===== src/rtl/ad_dec.sv =====
// Boxcar decimator: averages blocks of 2^cfg_shift ADC samples and queues the
// truncated 16-bit means in a first-word-fall-through FIFO with sticky overflow.
module ad_dec #(
  parameter int FIFO_AW = 4,
  parameter int ACC_W   = 23
) (
  input  logic               clk_sys,
  input  logic               rst_n,
  input  logic [15:0]        ad_data,
  input  logic               ad_vld,
  input  logic               cfg_en,
  input  logic [2:0]         cfg_shift,
  input  logic               cfg_clr,
  output logic [15:0]        dec_data,
  output logic               dec_vld,
  input  logic               dec_rdy,
  output logic [FIFO_AW:0]   fifo_cnt,
  output logic               ovf
);

  localparam int DEPTH = 1 << FIFO_AW;
  localparam int CW    = FIFO_AW + 1;

  typedef enum logic {IDLE, ACC} state_t;

  typedef struct packed {
    logic        vld;
    logic [15:0] data;
  } push_t;

  state_t           state, state_nxt;
  logic [ACC_W-1:0] acc, acc_nxt, acc_sum;
  logic [6:0]       cnt, cnt_nxt, blk_last;
  logic [2:0]       shift_q, shift_nxt;
  push_t            push, push_nxt;

  assign acc_sum  = acc + ACC_W'(ad_data);
  // Index of the last sample in a block: 2^shift_q - 1.
  assign blk_last = ~(7'h7f << shift_q);

  always_ff @(posedge clk_sys or negedge rst_n) begin
    if (!rst_n) begin
      state   <= IDLE;
      acc     <= '0;
      cnt     <= '0;
      shift_q <= '0;
      push    <= '0;
    end else begin
      state   <= state_nxt;
      acc     <= acc_nxt;
      cnt     <= cnt_nxt;
      shift_q <= shift_nxt;
      push    <= push_nxt;
    end
  end

  always_comb begin
    state_nxt     = state;
    acc_nxt       = acc;
    cnt_nxt       = cnt;
    shift_nxt     = shift_q;
    push_nxt.vld  = 1'b0;
    push_nxt.data = push.data;
    case (state)
      IDLE: begin
        acc_nxt = '0;
        cnt_nxt = '0;
        if (cfg_en) begin
          state_nxt = ACC;
          shift_nxt = cfg_shift;
        end
      end
      ACC: begin
        if (!cfg_en) begin
          state_nxt = IDLE;
          acc_nxt   = '0;
          cnt_nxt   = '0;
        end else if (ad_vld) begin
          if (cnt == blk_last) begin
            push_nxt.vld  = 1'b1;
            push_nxt.data = 16'(acc_sum >> shift_q);
            acc_nxt       = '0;
            cnt_nxt       = '0;
            shift_nxt     = cfg_shift;
          end else begin
            acc_nxt = acc_sum;
            cnt_nxt = cnt + 7'd1;
          end
        end
      end
    endcase
  end

  // FIFO with a registered head word.
  logic [15:0]        mem [DEPTH];
  logic [FIFO_AW-1:0] wr_ptr, rd_ptr, rd_ptr_nxt;
  logic [CW-1:0]      cnt_after;
  logic [15:0]        head_nxt;
  logic               full, pop, wr_en, drop;

  assign dec_vld    = (fifo_cnt != '0);
  assign full       = (fifo_cnt == CW'(DEPTH));
  assign pop        = dec_vld && dec_rdy;
  assign wr_en      = push.vld && (!full || pop);
  assign drop       = push.vld && full && !pop;
  assign rd_ptr_nxt = rd_ptr + FIFO_AW'(pop);
  assign cnt_after  = fifo_cnt + CW'(wr_en) - CW'(pop);
  // When nothing else survives the pop, the incoming word becomes the head directly.
  assign head_nxt   = (wr_en && (fifo_cnt == CW'(pop))) ? push.data : mem[rd_ptr_nxt];

  always_ff @(posedge clk_sys) begin
    if (wr_en) mem[wr_ptr] <= push.data;
  end

  always_ff @(posedge clk_sys or negedge rst_n) begin
    if (!rst_n) begin
      wr_ptr   <= '0;
      rd_ptr   <= '0;
      fifo_cnt <= '0;
      dec_data <= '0;
      ovf      <= 1'b0;
    end else begin
      if (wr_en) wr_ptr <= wr_ptr + FIFO_AW'(1);
      rd_ptr   <= rd_ptr_nxt;
      fifo_cnt <= cnt_after;
      if (cnt_after != '0) dec_data <= head_nxt;
      if (drop)         ovf <= 1'b1;
      else if (cfg_clr) ovf <= 1'b0;
    end
  end

endmodule


===== config.mk =====
export PLATFORM = ihp-sg13g2
export DESIGN_NAME = ad_dec
export DESIGN_NICKNAME = d
export VERILOG_FILES = /design/src/rtl/ad_dec.sv
export SDC_FILE = /design/constraint.sdc
export NUM_CORES = 1
export LEC_CHECK = 0
export BUFFER_PORTS_ARGS = -buffer_cell sg13g2_buf_2
export CAP_MARGIN = 25
export CORE_AREA = 20 20 263 266
export DETAILED_ROUTE_END_ITERATION = 10
export DIE_AREA = 0 0 283 286
export GPL_ROUTABILITY_DRIVEN = 1
export GPL_TIMING_DRIVEN = 0
export PLACE_DENSITY = 0.74
export SLEW_MARGIN = 20
export SYNTH_ARGS = -nofsm -noshare
export SYNTH_HDL_FRONTEND = slang
export SYNTH_SLANG_ARGS = --single-unit

===== constraint.sdc =====
create_clock -name clk_sys -period 4.85 [get_ports clk_sys]
set_input_delay 0.97 -clock clk_sys [delete_from_list [all_inputs] [get_ports clk_sys]]
set_output_delay 0.97 -clock clk_sys [all_outputs]
set_load 0.05 [all_outputs]

# Yosys cells after proc, flatten, opt, wreduce, memory -nomap -nowiden
# Memories as Yosys holds them, arrays and structs flattened.
# Cells that the tools add are included.
# word_totals
regBits	81
ramBits	256
in_bits	25
out_inout_bits	23
word_cells	66
mem_count	1
# memory_table
name	words	word_bits	read_ports	rd_ports_with_merged_regs	wr	line	source
mem	16	16	1	0	1	95	logic [15:0] mem [DEPTH];
# op_classes
n_addsub	6
eq_ne	8
shifts	2
n_mux	23
bitwise_logic	2
reduce_logical	13
# ops
op	n
2-to-1 mux 23 bit	3
2-to-1 mux 17 bit	4
one-hot mux 23 bit (2 select lines)	1
adder 23 x 16 -> 23 bit	1
>> shifter 23 x 3 -> 16 bit	1
2-to-1 mux 7 bit	3
2-to-1 mux 16 bit	1
one-hot mux 7 bit (2 select lines)	1
2-to-1 mux 3 bit	4
nonzero test 5 bit	2
AND reduction 4 bit	2
adder 7 x 1 -> 7 bit (second input constant)	1
equality test 7 bit	1
inverter 7 bit	1
<< shifter 7 x 3 -> 7 bit (first input constant)	1
inequality test 2 bit (second input constant)	3
one-hot mux 3 bit (2 select lines)	1
adder 5 x 1 -> 5 bit	1
equality test 5 x 1 -> 1 bit	1
equality test 5 bit (second input constant)	1
logical AND 1 bit	5
2-to-1 mux 1 bit	5
subtractor 5 x 1 -> 5 bit	1
adder 4 x 1 -> 4 bit	1
7 further kinds	8

# Logic depth before layout (Yosys ltp)
# Gate-level depths: netlist of the first run.
# depth
ltp_word	7
depth_mapped	15
ltp_nobuf	10

# Least setup slack after synthesis of the first run
# Ideal clock, no wire load.
# synth_path
path_type	input -> register
startpoint	input port ad_data[1]
endpoint	register push[15] in the netlist's numbering
setup_time_ns	0.136
arrival_ns	2.402
t_required_ns	4.714
path_slack_ns	2.312
cell_stages	15
path_buffers	5
cell_sequence	buf_2 -> a22oi_1 -> or4_1 -> buf_2 -> nand2_1 -> a221oi_1 -> or4_1 -> buf_2 -> a21oi_1 -> buf_2 -> and2_1 -> buf_2 -> nand3_1 -> a221oi_1 -> a221oi_1
# synth_via
elab_chain_cells	2
# synth_rtl
item	line	source
start: declaration	9	input logic [15:0] ad_data,
adder 23 x 16 -> 23 bit	37	assign acc_sum = acc + ACC_W'(ad_data);
>> shifter 23 x 3 -> 16 bit	81	push_nxt.data = 16'(acc_sum >> shift_q);
end signal: assignment	53	push <= push_nxt;
end: declaration	35	push_t push, push_nxt;
# No other way between the ends.
# A chain may end at the register's enable or synchronous reset.

# Worst setup path after layout of the first run
# layout_path
startpoint	input port dec_rdy
endpoint	register dec_data[12]
# layout_via
elab_chain_cells	6
word_cells_on_any_way	11
classes_between	add/sub: 3; eq/ne: 1; mux: 1; reduce/logical: 5; memory: 1
# layout_rtl
item	line	source
start: declaration	16	input logic dec_rdy,
logical AND 1 bit *	103	assign pop = dec_vld && dec_rdy;
logical OR 1 bit	104	assign wr_en = push.vld && (!full || pop);
logical AND 1 bit	104	
adder 5 x 1 -> 5 bit	107	assign cnt_after = fifo_cnt + CW'(wr_en) - CW'(pop);
subtractor 5 x 1 -> 5 bit	107	
nonzero test 5 bit	126	if (cnt_after != '0) dec_data <= head_nxt;
end signal: assignment	126	
end: declaration	14	output logic [15:0] dec_data,
# Every way passes the cells marked *; elsewhere a longest branch is shown, timed or not.

==> tab_implementation.tex, run 1 <==
\begin{tabular}{lr}
\hline
Metric & Value \\
\hline
\multicolumn{2}{l}{\textbf{Outcome}} \\
\quad Run status & finished clean \\
\multicolumn{2}{l}{\textbf{Drt}} \\
\quad DRT Pass-1 Iters & 5 \\
\quad DR WL/cell & 32.9 um \\
\quad Number of design-rule violations left by the first detailed-router iteration & 639 \\
\quad DRC errors left & 0 \\
\quad Residual antenna-violating net count after detailed routing & 0 \\
\quad Wirelength, routed & 63400 um \\
\quad Number of vias in the routed layout & 12176 \\
\quad Via density & about 6.3 \\
\multicolumn{2}{l}{\textbf{Timing}} \\
\quad Peak clock frequency supported by timing & roughly 0.30 GHz \\
\quad Crit share post-route & 68.2\% \\
\quad Unrepaired setup endpoints after global routing & false \\
\quad Setup-violating endpoint count in the final report & 0 \\
\quad Max-fanout violation count & 0 \\
\quad Final min period & 3310 ps \\
\quad Final slew viol count & 0 \\
\quad Max-slew headroom at the worst pin & 78.9\% \\
\quad Skew final & 10.2 ps \\
\quad Post-route setup slack & $\sim$1500 ps \\
\quad Final setup TNS & 0 ps \\
\quad Hold Fails Final Rpt & 0 \\
\quad Actual slew at the worst max-slew pin & 529 ps \\
\multicolumn{2}{l}{\textbf{Layout}} \\
\quad Share of cells above drive strength 1 & around a tenth \\
\quad Post-layout nets & between 1500 and 2000 \\
\quad Layout fillers & 2710 \\
\quad Number of antenna cells inserted & 0 \\
\quad Area added between synthesis and finish & 16.7\% \\
\multicolumn{2}{l}{\textbf{Synthesis}} \\
\quad Dominant cell type by area after synthesis & dfrbpq\_1 \\
\quad Proportion of synthesized chip area in sequential cells & 51.4\% \\
\quad Most instantiated cells after synthesis & dfrbpq\_1 (337), mux2\_1 (265), buf\_1 (110) \\
\quad Post-synth top area share & 51.4\% \\
\quad Share of the synthesized area in compound gates (AO/OA/AOI/OAI) & 6.65\% \\
\quad Xor/xnor share of the synthesized area & 2.67\% \\
\quad Top area cells in the synthesized netlist & dfrbpq\_1 (51\%), mux2\_1 (15\%), mux4\_1 (11\%) \\
\quad Cell with the most instances after synthesis & dfrbpq\_1 \\
\quad Count of distinct cell types in the synthesized netlist & 35 \\
\quad Post-Syn Area per Cell & 21.9 um\^{}2 \\
\quad Synth Register Bits & 337 \\
\quad Leading register cell type out of synthesis & dfrbpq\_1 \\
\quad Main combinational cell family by area after synthesis & multiplexers \\
\quad Area share of and/or/nand/nor cells after synthesis & 7.08\% \\
\quad Cell area after synthesis & around 32000 um\^{}2 \\
\quad Mux contribution to synthesized area & 25.8\% \\
\quad Gate Count Post-Synth & 1470 \\
\quad Yosys warns & 1 \\
\multicolumn{2}{l}{\textbf{Die}} \\
\quad Core Box Area & 58600 um\^{}2 \\
\quad DIE HEIGHT & around 290 um \\
\quad Count of boundary I/O pins & between 40 and 50 \\
\quad Starting density of the core & a little over half \\
\quad Die Wd & 283 um \\
\quad Count of inserted tapcells & 0 \\
\quad Die ar. & 80900 um\^{}2 \\
\quad Number of rows created at floorplan & 64 \\
\multicolumn{2}{l}{\textbf{Worst hold path}} \\
\quad Hold Startpoint & mem[7][4] \\
\quad Worst Hold End & mem[7][4] \\
\quad Worst Hold Path Cells & 2 \\
\quad Path class of the lowest-slack min-delay path & flip-flop to flip-flop \\
\multicolumn{2}{l}{\textbf{Global routing}} \\
\quad Largest net degree at the start of global routing & 9 \\
\quad Wire length of the first global-routing pass & 94900 um \\
\quad Via count of the first global-routing pass & 12726 \\
\quad Initial antenna violation count & 0 \\
\quad Global Route Usage Sum & 10.2\% \\
\quad Residual overflow from global routing & 0 \\
\multicolumn{2}{l}{\textbf{Worst setup path}} \\
\quad Reg2Reg Setup Slack & 1710 ps \\
\quad Buffers and inverters on the worst path & 7 \\
\quad Crit path max-delay cell type & buf\_1 \\
\quad Endpoint kind of the worst setup timing path & flip-flop \\
\quad Peak per-stage delay on the critical path & approximately 410 ps \\
\quad RR Startpoint & fifo\_cnt[0] \\
\quad Family with the most delay on the worst path & buffers and inverters \\
\quad Cell breakdown of the critical path & buf\_2, inv\_1, a21oi\_1, buf\_2, nand2\_1, xor2\_1, buf\_8, buf\_1, buf\_8, buf\_1, mux4\_1, mux4\_1, mux2\_1, mux2\_1 \\
\quad Critical Path AT & approximately 3500 ps \\
\quad Setup CP Type & primary input to flip-flop \\
\quad FF-to-FF End & dec\_data[12] \\
\quad FF-to-FF path depth & 15 \\
\quad Required time of the critical path & 5060 ps \\
\quad Category of the worst setup path launch point & primary input \\
\quad Worst-path fanout max & 8 \\
\multicolumn{2}{l}{\textbf{CTS}} \\
\quad Hold buffer count at CTS & 0 \\
\quad Quantity of gates resized following cts & 0 \\
\quad Number of clock sinks & about 340 \\
\quad Maximum count of clock buffers along a single path & 3 \\
\quad Clock root buffer master & buf\_8 \\
\quad Number of clock buffers inserted by TritonCTS & 52 \\
\quad Clock tree from TritonCTS & built \\
\quad Post-CTS setup repair buffer count & 0 \\
\quad Clock latency at the later pin of the worst-skew pair & 330 ps \\
\quad Number of H-tree levels & 3 \\
\quad Clock slew at reported path FFs & 30 ps \\
\multicolumn{2}{l}{\textbf{Flow run}} \\
\quad Max Cap Viol & 0 \\
\multicolumn{2}{l}{\textbf{Place}} \\
\quad Place WS & roughly 1200 ps \\
\quad Detailed-placement wirelength estimate & between 40000 and 50000 um \\
\quad Port bufs & 31 \\
\quad Routability cong. & approximately 0.47 \\
\multicolumn{2}{l}{\textbf{Pwr}} \\
\quad Pleak & 1580 nW \\
\quad Total power per unit cell area & 243 nW/um\^{}2 \\
\quad IR Drop Worst-Case VDD & 0.00360 V \\
\hline
\end{tabular}
==> cell families after synthesis <==
| kind of cell | count (synthesis) |
|---|---|
| flip-flops | 337 |
| multiplexers | 356 |
| buffers and inverters | 237 |
| other | 1 |
| AO/OA/AOI/OAI | 211 |
| XOR/XNOR | 59 |
| AND/OR/NAND/NOR | 269 |
==> how the worst max path moves through the flow <==
stage / slack, ps / cells past startpoint / endpoint / startpoint
finish: 1540 / 14 / dec_data[12] / dec_rdy
global route: 1470 / 14 / dec_data[13] / dec_rdy
CTS: 1580 / 14 / dec_data[13] / dec_rdy
detailed placement: 1220 / 14 / dec_data[12] / dec_rdy
global placement: 2000 / 15 / push[14] / ad_data[1]
floorplan: 2310 / 15 / push[15] / ad_data[1]
==> power by group <==
part | internal [mW] | switching (mW)
combinational | 1.47 | 1.15
sequential | 4.01 | 0.0469
clock | 1.60 | 0.833
total | 7.07 | 2.03
==> worst register-to-register path: stages, from the launching register on <==
cell and delay, ps:
dfrbpq_1 170, buf_2 80, buf_1 140, nor2_1 210, a21oi_1 110, buf_2 150
nand2_1 70, xor2_1 170, buf_8 120, buf_1 340, buf_8 190, buf_1 410
mux4_1 370, mux4_1 200, mux2_1 170, mux2_1 130
==> registers in the layout, summed over array words and instances, names as in the netlist, 3 cells and up <==
signal,count
acc,23
push,17
rd_ptr,4
cnt,7
mem,256
wr_ptr,4
shift_q,3
dec_data,16
fifo_cnt,5
==> layout make-up <==
class	instances	area (um^2)	area share, %
sequential	337	16500	44.0
multi-input combinational	895	13500	36.1
clock buffer	58	2430	6.49
tie	256	1860	4.95
buffer	196	1840	4.91
timing repair buffer	142	1090	2.90
inverter	41	223	0.595
clock inverter	1	5.44	0.0145
==> per-stage QoR <==
stage	total power [mW]	instances	area [um^2]	hold slack, ps	utilization [%]
CTS	9.11	1926	37500	285	63.9
detailed placement	6.69	1867	35100	278	59.8
floorplan	6.03	1725	34000	262	-
global route	9.35	1926	37500	298	63.9
global placement	6.50	1756	34300	273	58.4
finish	9.11	1926	37500	284	63.9
==> per-layer routing <==
metal,GRT usage (%),wire length [um],vias to the layer above,part of all wire (%)
Metal5,0,15,-,0.024
Metal4,0.150,1860,4,2.9
Metal3,16.1,27800,297,44
Metal2,25.5,33700,5670,53
Metal1,-,-,6205,-
==> placed cells by master, fill, tap and decap left out, types with 16 or more instances in the layout <==
cell type / Yosys / layout
a22oi_1: 20 / 20
dfrbpq_1: 337 / 337
or2_1: 19 / 19
nand3_1: 17 / 17
buf_16: 0 / 49
buf_2: 58 / 89
and2_1: 21 / 21
buf_4: 16 / 16
inv_1: 41 / 42
xor2_1: 25 / 25
mux4_1: 91 / 91
nand2_1: 96 / 96
a21oi_1: 46 / 46
tiehi: 1 / 256
nor2_1: 54 / 54
buf_8: 12 / 21
o21ai_1: 107 / 107
a221oi_1: 23 / 23
buf_1: 110 / 221
xnor2_1: 34 / 34
mux2_1: 265 / 265
(Power assumes the default switching activity.)
==> inputs of run 2 (changes only) <==
ABC_AREA = 1   (was not set)
CORE_AREA = 20 20 261 264   (was 20 20 263 266)
DIE_AREA = 0 0 281 284   (was 0 0 283 286)
PLACE_DENSITY = 0.77   (was 0.74)
clock period = 2.65 ns   (was 4.85 ns; I/O delays follow)
==> run 2 against run 1 <==
Effect of this change:
- non-clock buffer count rose by 50
- first-iteration DRC count rose by 64%
- clock-buffer cell count did not move
- critical path type is now flip-flop to flip-flop
- critical endpoint is now dec_data[7]
- critical path depth rose by 7
- synthesized cell count rose by 44%
- core utilization rose by 1.8 points
- wire length rose by 24%
- die area fell by 1.4%
- sequential power rose by 82%
- clock skew rose by 2.2 ps
- largest power group unchanged
- via count rose by 34%
- final area rose by 0.38%
==> tab_implementation.tex, run 2 <==
\begin{tabular}{lr}
\hline
Metric & Value \\
\hline
\multicolumn{2}{l}{\textbf{CTS}} \\
\quad Number of clock buffers inserted by TritonCTS & 52 \\
\quad Clock slew at reported path FFs & roughly 30 ps \\
\quad Clock tree from TritonCTS & built \\
\quad Maximum count of clock buffers along a single path & 3 \\
\quad Number of clock sinks & 337 \\
\quad Clock root buffer master & buf\_8 \\
\quad Number of H-tree levels & 3 \\
\quad Clock latency at the later pin of the worst-skew pair & 330 ps \\
\quad Hold buffer count at CTS & 0 \\
\multicolumn{2}{l}{\textbf{Layout}} \\
\quad Final Core Density & 65.7\% \\
\quad Register with the most flip-flops & mem \\
\quad Flip-flop count of the largest register, all copies and words added & roughly 260 \\
\quad Leading cell type in the layout, fill and taps excluded & o21ai\_1 \\
\quad Share of cells above drive strength 1 & 8.80\% \\
\quad Area added between synthesis and finish & 18.9\% \\
\quad Top library cells by usage in the layout, fill and taps aside & o21ai\_1 (398), nand2\_1 (376), dfrbpq\_1 (337) \\
\quad Number of antenna cells inserted & 0 \\
\quad Registers with the highest flip-flop counts & mem x256, acc x23, push x17 \\
\quad Post-layout nets & 2668 \\
\multicolumn{2}{l}{\textbf{Die}} \\
\quad Die Wd & 281 um \\
\quad Starting density of the core & 55.3\% \\
\quad Number of rows created at floorplan & 63 \\
\quad Count of inserted tapcells & 0 \\
\quad Core Box Area & between 50000 and 60000 um\^{}2 \\
\quad Count of boundary I/O pins & 48 \\
\quad DIE HEIGHT & between 200 and 300 um \\
\quad Die ar. & 79800 um\^{}2 \\
\multicolumn{2}{l}{\textbf{Synthesis}} \\
\quad Yosys warns & 1 \\
\quad Count of distinct cell types in the synthesized netlist & 32 \\
\quad Gate Count Post-Synth & $\sim$2100 \\
\quad Post-synth top area share & 52.1\% \\
\quad Leading register cell type out of synthesis & dfrbpq\_1 \\
\quad Cell with the most instances after synthesis & o21ai\_1 \\
\quad Synth Register Bits & 337 \\
\quad Most instantiated cells after synthesis & o21ai\_1 (398), nand2\_1 (379), dfrbpq\_1 (337) \\
\quad Proportion of synthesized chip area in sequential cells & approximately 52\% \\
\quad Dominant cell type by area after synthesis & dfrbpq\_1 \\
\quad Top area cells in the synthesized netlist & dfrbpq\_1 (52\%), o21ai\_1 (11\%), nand2\_1 (8.7\%) \\
\quad Cell area after synthesis & $\sim$32000 um\^{}2 \\
\quad Post-Syn Area per Cell & 14.9 um\^{}2 \\
\multicolumn{2}{l}{\textbf{Drt}} \\
\quad Via density & 6.15 \\
\quad DRT Pass-1 Iters & 5 \\
\quad Number of design-rule violations left by the first detailed-router iteration & 1051 \\
\quad Wirelength, routed & between 70000 and 80000 um \\
\quad Residual antenna-violating net count after detailed routing & 0 \\
\quad DR WL/cell & 29.7 um \\
\quad Number of vias in the routed layout & 16279 \\
\quad DRC errors left & 0 \\
\multicolumn{2}{l}{\textbf{Global routing}} \\
\quad Global Route Usage Sum & about an eighth \\
\quad Initial antenna violation count & 0 \\
\quad Residual overflow from global routing & 0 \\
\quad Largest net degree at the start of global routing & 9 \\
\quad Wire length of the first global-routing pass & around 120000 um \\
\quad Via count of the first global-routing pass & 15896 \\
\multicolumn{2}{l}{\textbf{Worst setup path}} \\
\quad Reg2Reg Setup Slack & 120 ps \\
\quad Required time of the critical path & 2850 ps \\
\quad Crit path max-delay cell type & dfrbpq\_1 \\
\quad Category of the worst setup path launch point & flip-flop \\
\quad Endpoint kind of the worst setup timing path & flip-flop \\
\quad Family with the most delay on the worst path & simple AND/OR/NAND/NOR gates \\
\quad Buffers and inverters on the worst path & 8 \\
\quad Most frequent cell on the critical path & buf\_2 \\
\quad Cell breakdown of the critical path & buf\_4, nor2\_1, nand2\_2, nor2\_2, nand2\_2, nand2\_2, nor2b\_2, or2\_1, nand2\_1, buf\_2, buf\_4, buf\_2, buf\_2, buf\_4, buf\_2, buf\_2, nand3\_1, nand3\_1, nand3\_1, nand3\_1, o21ai\_1 \\
\quad Critical Path AT & 2730 ps \\
\quad Setup CP Type & flip-flop to flip-flop \\
\quad Worst-path fanout max & 8 \\
\quad Peak per-stage delay on the critical path & 180 ps \\
\multicolumn{2}{l}{\textbf{Timing}} \\
\quad Max-slew headroom at the worst pin & 81.7\% \\
\quad Setup-violating endpoint count in the final report & 0 \\
\quad Final min period & 2530 ps \\
\quad Crit share post-route & 95.4\% \\
\quad Actual slew at the worst max-slew pin & 460 ps \\
\quad Final slew viol count & 0 \\
\quad Skew final & around 12 ps \\
\quad Peak clock frequency supported by timing & just under 0.4 GHz \\
\quad Max-fanout violation count & 0 \\
\quad Worst hold slack & 286 ps \\
\quad Final setup TNS & 0 ps \\
\quad Hold Fails Final Rpt & 0 \\
\quad Post-route setup slack & 121 ps \\
\multicolumn{2}{l}{\textbf{Place}} \\
\quad Routability cong. & 0.539 \\
\quad Detailed-placement wirelength estimate & 61900 um \\
\quad Port bufs & 47 \\
\quad Place WS & -354 ps \\
\multicolumn{2}{l}{\textbf{Outcome}} \\
\quad Run status & finished clean \\
\multicolumn{2}{l}{\textbf{Pwr}} \\
\quad Power consumption & between 15 and 20 mW \\
\quad Pleak & 1430 nW \\
\quad IR Drop Worst-Case VDD & 0.0178 V \\
\quad Total power per unit cell area & 456 nW/um\^{}2 \\
\multicolumn{2}{l}{\textbf{Worst hold path}} \\
\quad Path class of the lowest-slack min-delay path & flip-flop to flip-flop \\
\multicolumn{2}{l}{\textbf{Flow run}} \\
\quad Max Cap Viol & 0 \\
\hline
\end{tabular}
==> run 2: changes by cell type after synthesis, sizes merged, moves of 125 or more <==
cell and delta:
mux2 -261, inv +125, nand2b +125, nand3 +216
nand2 +318, o21ai +291
==> run 2: metal layers <==
layer   wire length (um)  vias to the layer above  track usage, %  part of all wire [%]
Metal1                 -                     8011               -                     -
Metal2             37200                     7524            30.2                    47
Metal3             33800                      718            19.5                    43
Metal4              7110                       26            1.84                   9.0
Metal5               610                        -           0.319                  0.78
==> run 2: logic make-up after synthesis <==
| kind of cell | synth area share, % |
|---|---|
| other | 0.0229 |
| XOR/XNOR | 1.47 |
| flip-flops | 52.1 |
| AND/OR/NAND/NOR | 23.3 |
| multiplexers | 0.229 |
| AO/OA/AOI/OAI | 14.9 |
| buffers and inverters | 7.87 |
==> run 2: area by class of cell <==
type | count | area (um^2)
fillers | 2895 | 19600
flip-flops and latches | 337 | 16500
multi-input cells | 1442 | 12700
clock buffers | 58 | 2430
tie cells | 256 | 1860
repair buffers | 212 | 1670
plain buffers | 176 | 1580
inverters | 166 | 911
clock inverters | 1 | 5.44
==> run 2: worst paths after layout <==
kind | cells after the start | endpoint | startpoint
worst min-delay path | 2 | mem[3][7] | mem[3][7]
min in group asynchronous | 2 | push[13] | rst_n
max in group asynchronous | 5 | acc[19] | rst_n
worst min register to register | 2 | mem[3][7] | mem[3][7]
worst max-delay path | 21 | dec_data[7] | fifo_cnt[2]
worst max register to register | 21 | dec_data[7] | fifo_cnt[2]
==> run 2: power by group <==
part / switching [mW] / internal, mW / total (mW)
logic: 3.63 / 1.68 / 5.31
clock network: 1.55 / 2.92 / 4.47
registers: 0.0956 / 7.30 / 7.39
total: 5.27 / 11.9 / 17.2
==> run 2: through the flow <==
step / area, um^2 / instances
3_5_place_dp: 35100 / 2588
5_1_grt: 37600 / 2648
3_3_place_gp: 33900 / 2424
4_1_cts: 37600 / 2648
6_report: 37600 / 2648
2_1_floorplan: 33500 / 2377
==> run 2: repair_timing <==
| item | CTS | global route |
|---|---|---|
| setup buffers | 1 | 0 |
| endpoints found under the hold margin | 0 | 0 |
| endpoints found under the setup margin | 14 | 19 |
| resized for setup | 8 | 15 |
| pin swaps | 2 | 3 |
==> run 2: worst min-delay path: stages (launching register included) <==
cell and delay (ps):
dfrbpq_1 170, nand2_1 40, o21ai_1 40
==> inputs of run 3 (changes only) <==
MAX_ROUTING_LAYER = Metal4   (was not set)
==> run 3 against run 2 <==
Effect of this change:
- core utilization stayed put
- clock-buffer cell count unchanged
- clock skew increased by 1.1 ps
- via count grew 0.95%
==> tab_implementation.tex, run 3 (synthesis gave the netlist of run 2 again) <==
\begin{tabular}{lr}
\hline
Metric & Value \\
\hline
\multicolumn{2}{l}{\textbf{Worst setup path}} \\
\quad Crit path max-delay cell type & dfrbpq\_1 \\
\quad Required time of the critical path & $\sim$2800 ps \\
\quad Family with the most delay on the worst path & simple AND/OR/NAND/NOR gates \\
\quad Setup CP Type & flip-flop to flip-flop \\
\quad Endpoint kind of the worst setup timing path & flip-flop \\
\quad FF-to-FF End & dec\_data[10] \\
\quad Cell breakdown of the critical path & buf\_4, nor2\_1, nand2\_2, nor2\_2, nand2\_2, nand2\_2, nor2b\_2, or2\_1, nand2\_1, buf\_2, buf\_4, buf\_2, buf\_2, buf\_4, buf\_2, buf\_2, nand3\_1, nand3\_1, nand3\_1, nand3\_1, o21ai\_1 \\
\quad Category of the worst setup path launch point & flip-flop \\
\quad Reg2Reg Setup Slack & 80 ps \\
\quad Peak per-stage delay on the critical path & approximately 170 ps \\
\quad RR Startpoint & fifo\_cnt[2] \\
\quad Worst-path fanout max & 8 \\
\quad Critical Path AT & 2760 ps \\
\quad FF-to-FF path depth & 21 \\
\quad Most frequent cell on the critical path & buf\_2 \\
\quad Buffers and inverters on the worst path & 8 \\
\multicolumn{2}{l}{\textbf{Layout}} \\
\quad Area added between synthesis and finish & 18.9\% \\
\quad Number of antenna cells inserted & 0 \\
\quad Multi-input logic area & 12700 um\^{}2 \\
\quad Sequential standard cell area & 16500 um\^{}2 \\
\quad Layout fillers & 2895 \\
\quad Registers with the highest flip-flop counts & mem x256, acc x23, push x17 \\
\quad Flip-flop count of the largest register, all copies and words added & 256 \\
\quad Share of cells above drive strength 1 & between 8 and 9\% \\
\quad Register with the most flip-flops & mem \\
\quad Top library cells by usage in the layout, fill and taps aside & o21ai\_1 (398), nand2\_1 (376), dfrbpq\_1 (337) \\
\quad Total non-filler cell area in the finished layout & 37600 um\^{}2 \\
\quad Post-layout nets & 2668 \\
\quad Leading cell type in the layout, fill and taps excluded & o21ai\_1 \\
\multicolumn{2}{l}{\textbf{Timing}} \\
\quad Worst hold slack & 286 ps \\
\quad Final slew viol count & 0 \\
\quad Actual slew at the worst max-slew pin & 484 ps \\
\quad Hold Fails Final Rpt & 0 \\
\quad Setup-violating endpoint count in the final report & 0 \\
\quad Crit share post-route & a little over nine tenths \\
\quad Max-slew headroom at the worst pin & 80.7\% \\
\quad Peak clock frequency supported by timing & 0.389 GHz \\
\quad Final min period & $\sim$2600 ps \\
\quad Skew final & 13.5 ps \\
\quad Max-fanout violation count & 0 \\
\multicolumn{2}{l}{\textbf{Place}} \\
\quad Routability cong. & 0.671 \\
\quad Detailed-placement wirelength estimate & 61900 um \\
\quad Placed instance area & 35100 um\^{}2 \\
\quad Port bufs & 47 \\
\multicolumn{2}{l}{\textbf{Drt}} \\
\quad Number of design-rule violations left by the first detailed-router iteration & roughly 1200 \\
\quad Length of routed Metal4 wiring & approximately 6500 um \\
\quad Residual antenna-violating net count after detailed routing & 0 \\
\quad Wirelength, routed & between 70000 and 80000 um \\
\quad DR WL/cell & roughly 30 um \\
\quad Number of vias in the routed layout & 16433 \\
\quad DRT Metal2 WL & between 30000 and 40000 um \\
\quad DRT Pass-1 Iters & 5 \\
\quad DRC errors left & 0 \\
\quad Top layer in use & Metal4 \\
\quad Metal3 Wirelength & 34600 um \\
\quad Via density & 6.21 \\
\multicolumn{2}{l}{\textbf{Die}} \\
\quad Count of boundary I/O pins & 48 \\
\quad Number of rows created at floorplan & 63 \\
\quad Die ar. & 79800 um\^{}2 \\
\quad Core Box Area & 57300 um\^{}2 \\
\quad Count of inserted tapcells & 0 \\
\quad Die Wd & 281 um \\
\quad DIE HEIGHT & 284 um \\
\quad Starting density of the core & 55.3\% \\
\multicolumn{2}{l}{\textbf{Pwr}} \\
\quad Reg power frac & 43.0\% \\
\quad IR Drop Worst-Case VDD & 0.0179 V \\
\quad Power consumption & 17.2 mW \\
\quad Switching power as a share of total power & a little under a third \\
\quad Pleak & 1430 nW \\
\quad Power share of the combinational group & between 30\% and 40\% \\
\quad Psw & 5.30 mW \\
\quad Clock network power share & 26.0\% \\
\quad Cell-internal power & 11.9 mW \\
\quad Total power per unit cell area & 457 nW/um\^{}2 \\
\multicolumn{2}{l}{\textbf{Worst hold path}} \\
\quad Worst Hold Path Cells & 2 \\
\quad Path class of the lowest-slack min-delay path & flip-flop to flip-flop \\
\quad Worst Hold End & mem[3][7] \\
\quad Hold Startpoint & mem[3][7] \\
\multicolumn{2}{l}{\textbf{CTS}} \\
\quad Clock tree from TritonCTS & built \\
\quad Number of H-tree levels & 3 \\
\quad Maximum count of clock buffers along a single path & 3 \\
\quad Clock latency at the later pin of the worst-skew pair & approximately 330 ps \\
\quad Clock root buffer master & buf\_8 \\
\quad Hold buffer count at CTS & 0 \\
\quad Number of clock buffers inserted by TritonCTS & between 50 and 60 \\
\quad Number of clock sinks & 337 \\
\quad Clock slew at reported path FFs & 30 ps \\
\multicolumn{2}{l}{\textbf{Global routing}} \\
\quad Initial antenna violation count & 0 \\
\quad Residual overflow from global routing & 0 \\
\quad Largest net degree at the start of global routing & 9 \\
\quad Wire length of the first global-routing pass & around 120000 um \\
\quad Global Route Usage Sum & 17.5\% \\
\quad Via count of the first global-routing pass & $\sim$16000 \\
\multicolumn{2}{l}{\textbf{Flow run}} \\
\quad Max Cap Viol & 0 \\
\multicolumn{2}{l}{\textbf{Outcome}} \\
\quad Run status & finished clean \\
\hline
\end{tabular}
-- run 3: what timing repair did --
action	CTS	global route
gates resized for setup	8	15
setup buffers	1	0
pin swaps	2	3
setup endpoints to repair	14	19
-- run 3: worst max-delay path by stage --
| stage | startpoint | end | slack, ps | cells after the start |
|---|---|---|---|---|
| 6_report | fifo_cnt[2] | dec_data[10] | 80 | 21 |
| 4_1_cts | fifo_cnt[1] | dec_data[12] | 20 | 20 |
| 3_5_place_dp | dec_rdy | dec_data[10] | -350 | 18 |
| 2_1_floorplan | ad_data[0] | push[15] | 460 | 27 |
| 3_3_place_gp | ad_data[0] | push[15] | 170 | 28 |
| 5_1_grt | fifo_cnt[2] | dec_data[5] | -9 | 22 |
-- run 3: through the flow --
step	utilization (%)	setup slack [ps]	TNS, ps	std cells
2_1_floorplan	-	459	0	2377
3_3_place_gp	59.3	167	0	2424
3_5_place_dp	61.3	-354	-2400	2588
4_1_cts	65.6	23.1	0	2648
5_1_grt	65.7	-9.43	-19.4	2648
6_report	65.7	82.1	0	2648
-- run 3: routing by layer --
layer | vias to the layer above | GRT usage [%]
Metal2 | 7686 | 30.9
Metal3 | 731 | 19.9
Metal4 | 0 | 1.10
Metal5 | - | -
Metal1 | 8016 | -
-- run 3: power groups by stage --
stage	clock network, mW	logic (mW)	registers [mW]
final	4.47	5.34	7.39
after global routing	4.64	5.72	7.41
after CTS	4.46	5.15	7.39
after detailed placement	0	5.07	7.45
after global placement	0	4.65	7.44
after floorplan	0	2.87	7.67
-- run 3: layout make-up --
cell class	instances	area share, %
multi-input cells	1442	33.7
inverters	166	2.42
clock inverters	1	0.0145
flip-flops and latches	337	43.9
plain buffers	176	4.20
clock buffers	58	6.47
tie cells	256	4.94
repair buffers	212	4.44
-- run 3: worst min-delay path: cells and delay by family, from the launching register on --
family	cells	cell delay [ps]
AOI/OAI and AO/OA	1	40
DFF	1	170
and+or+nand+nor	1	40
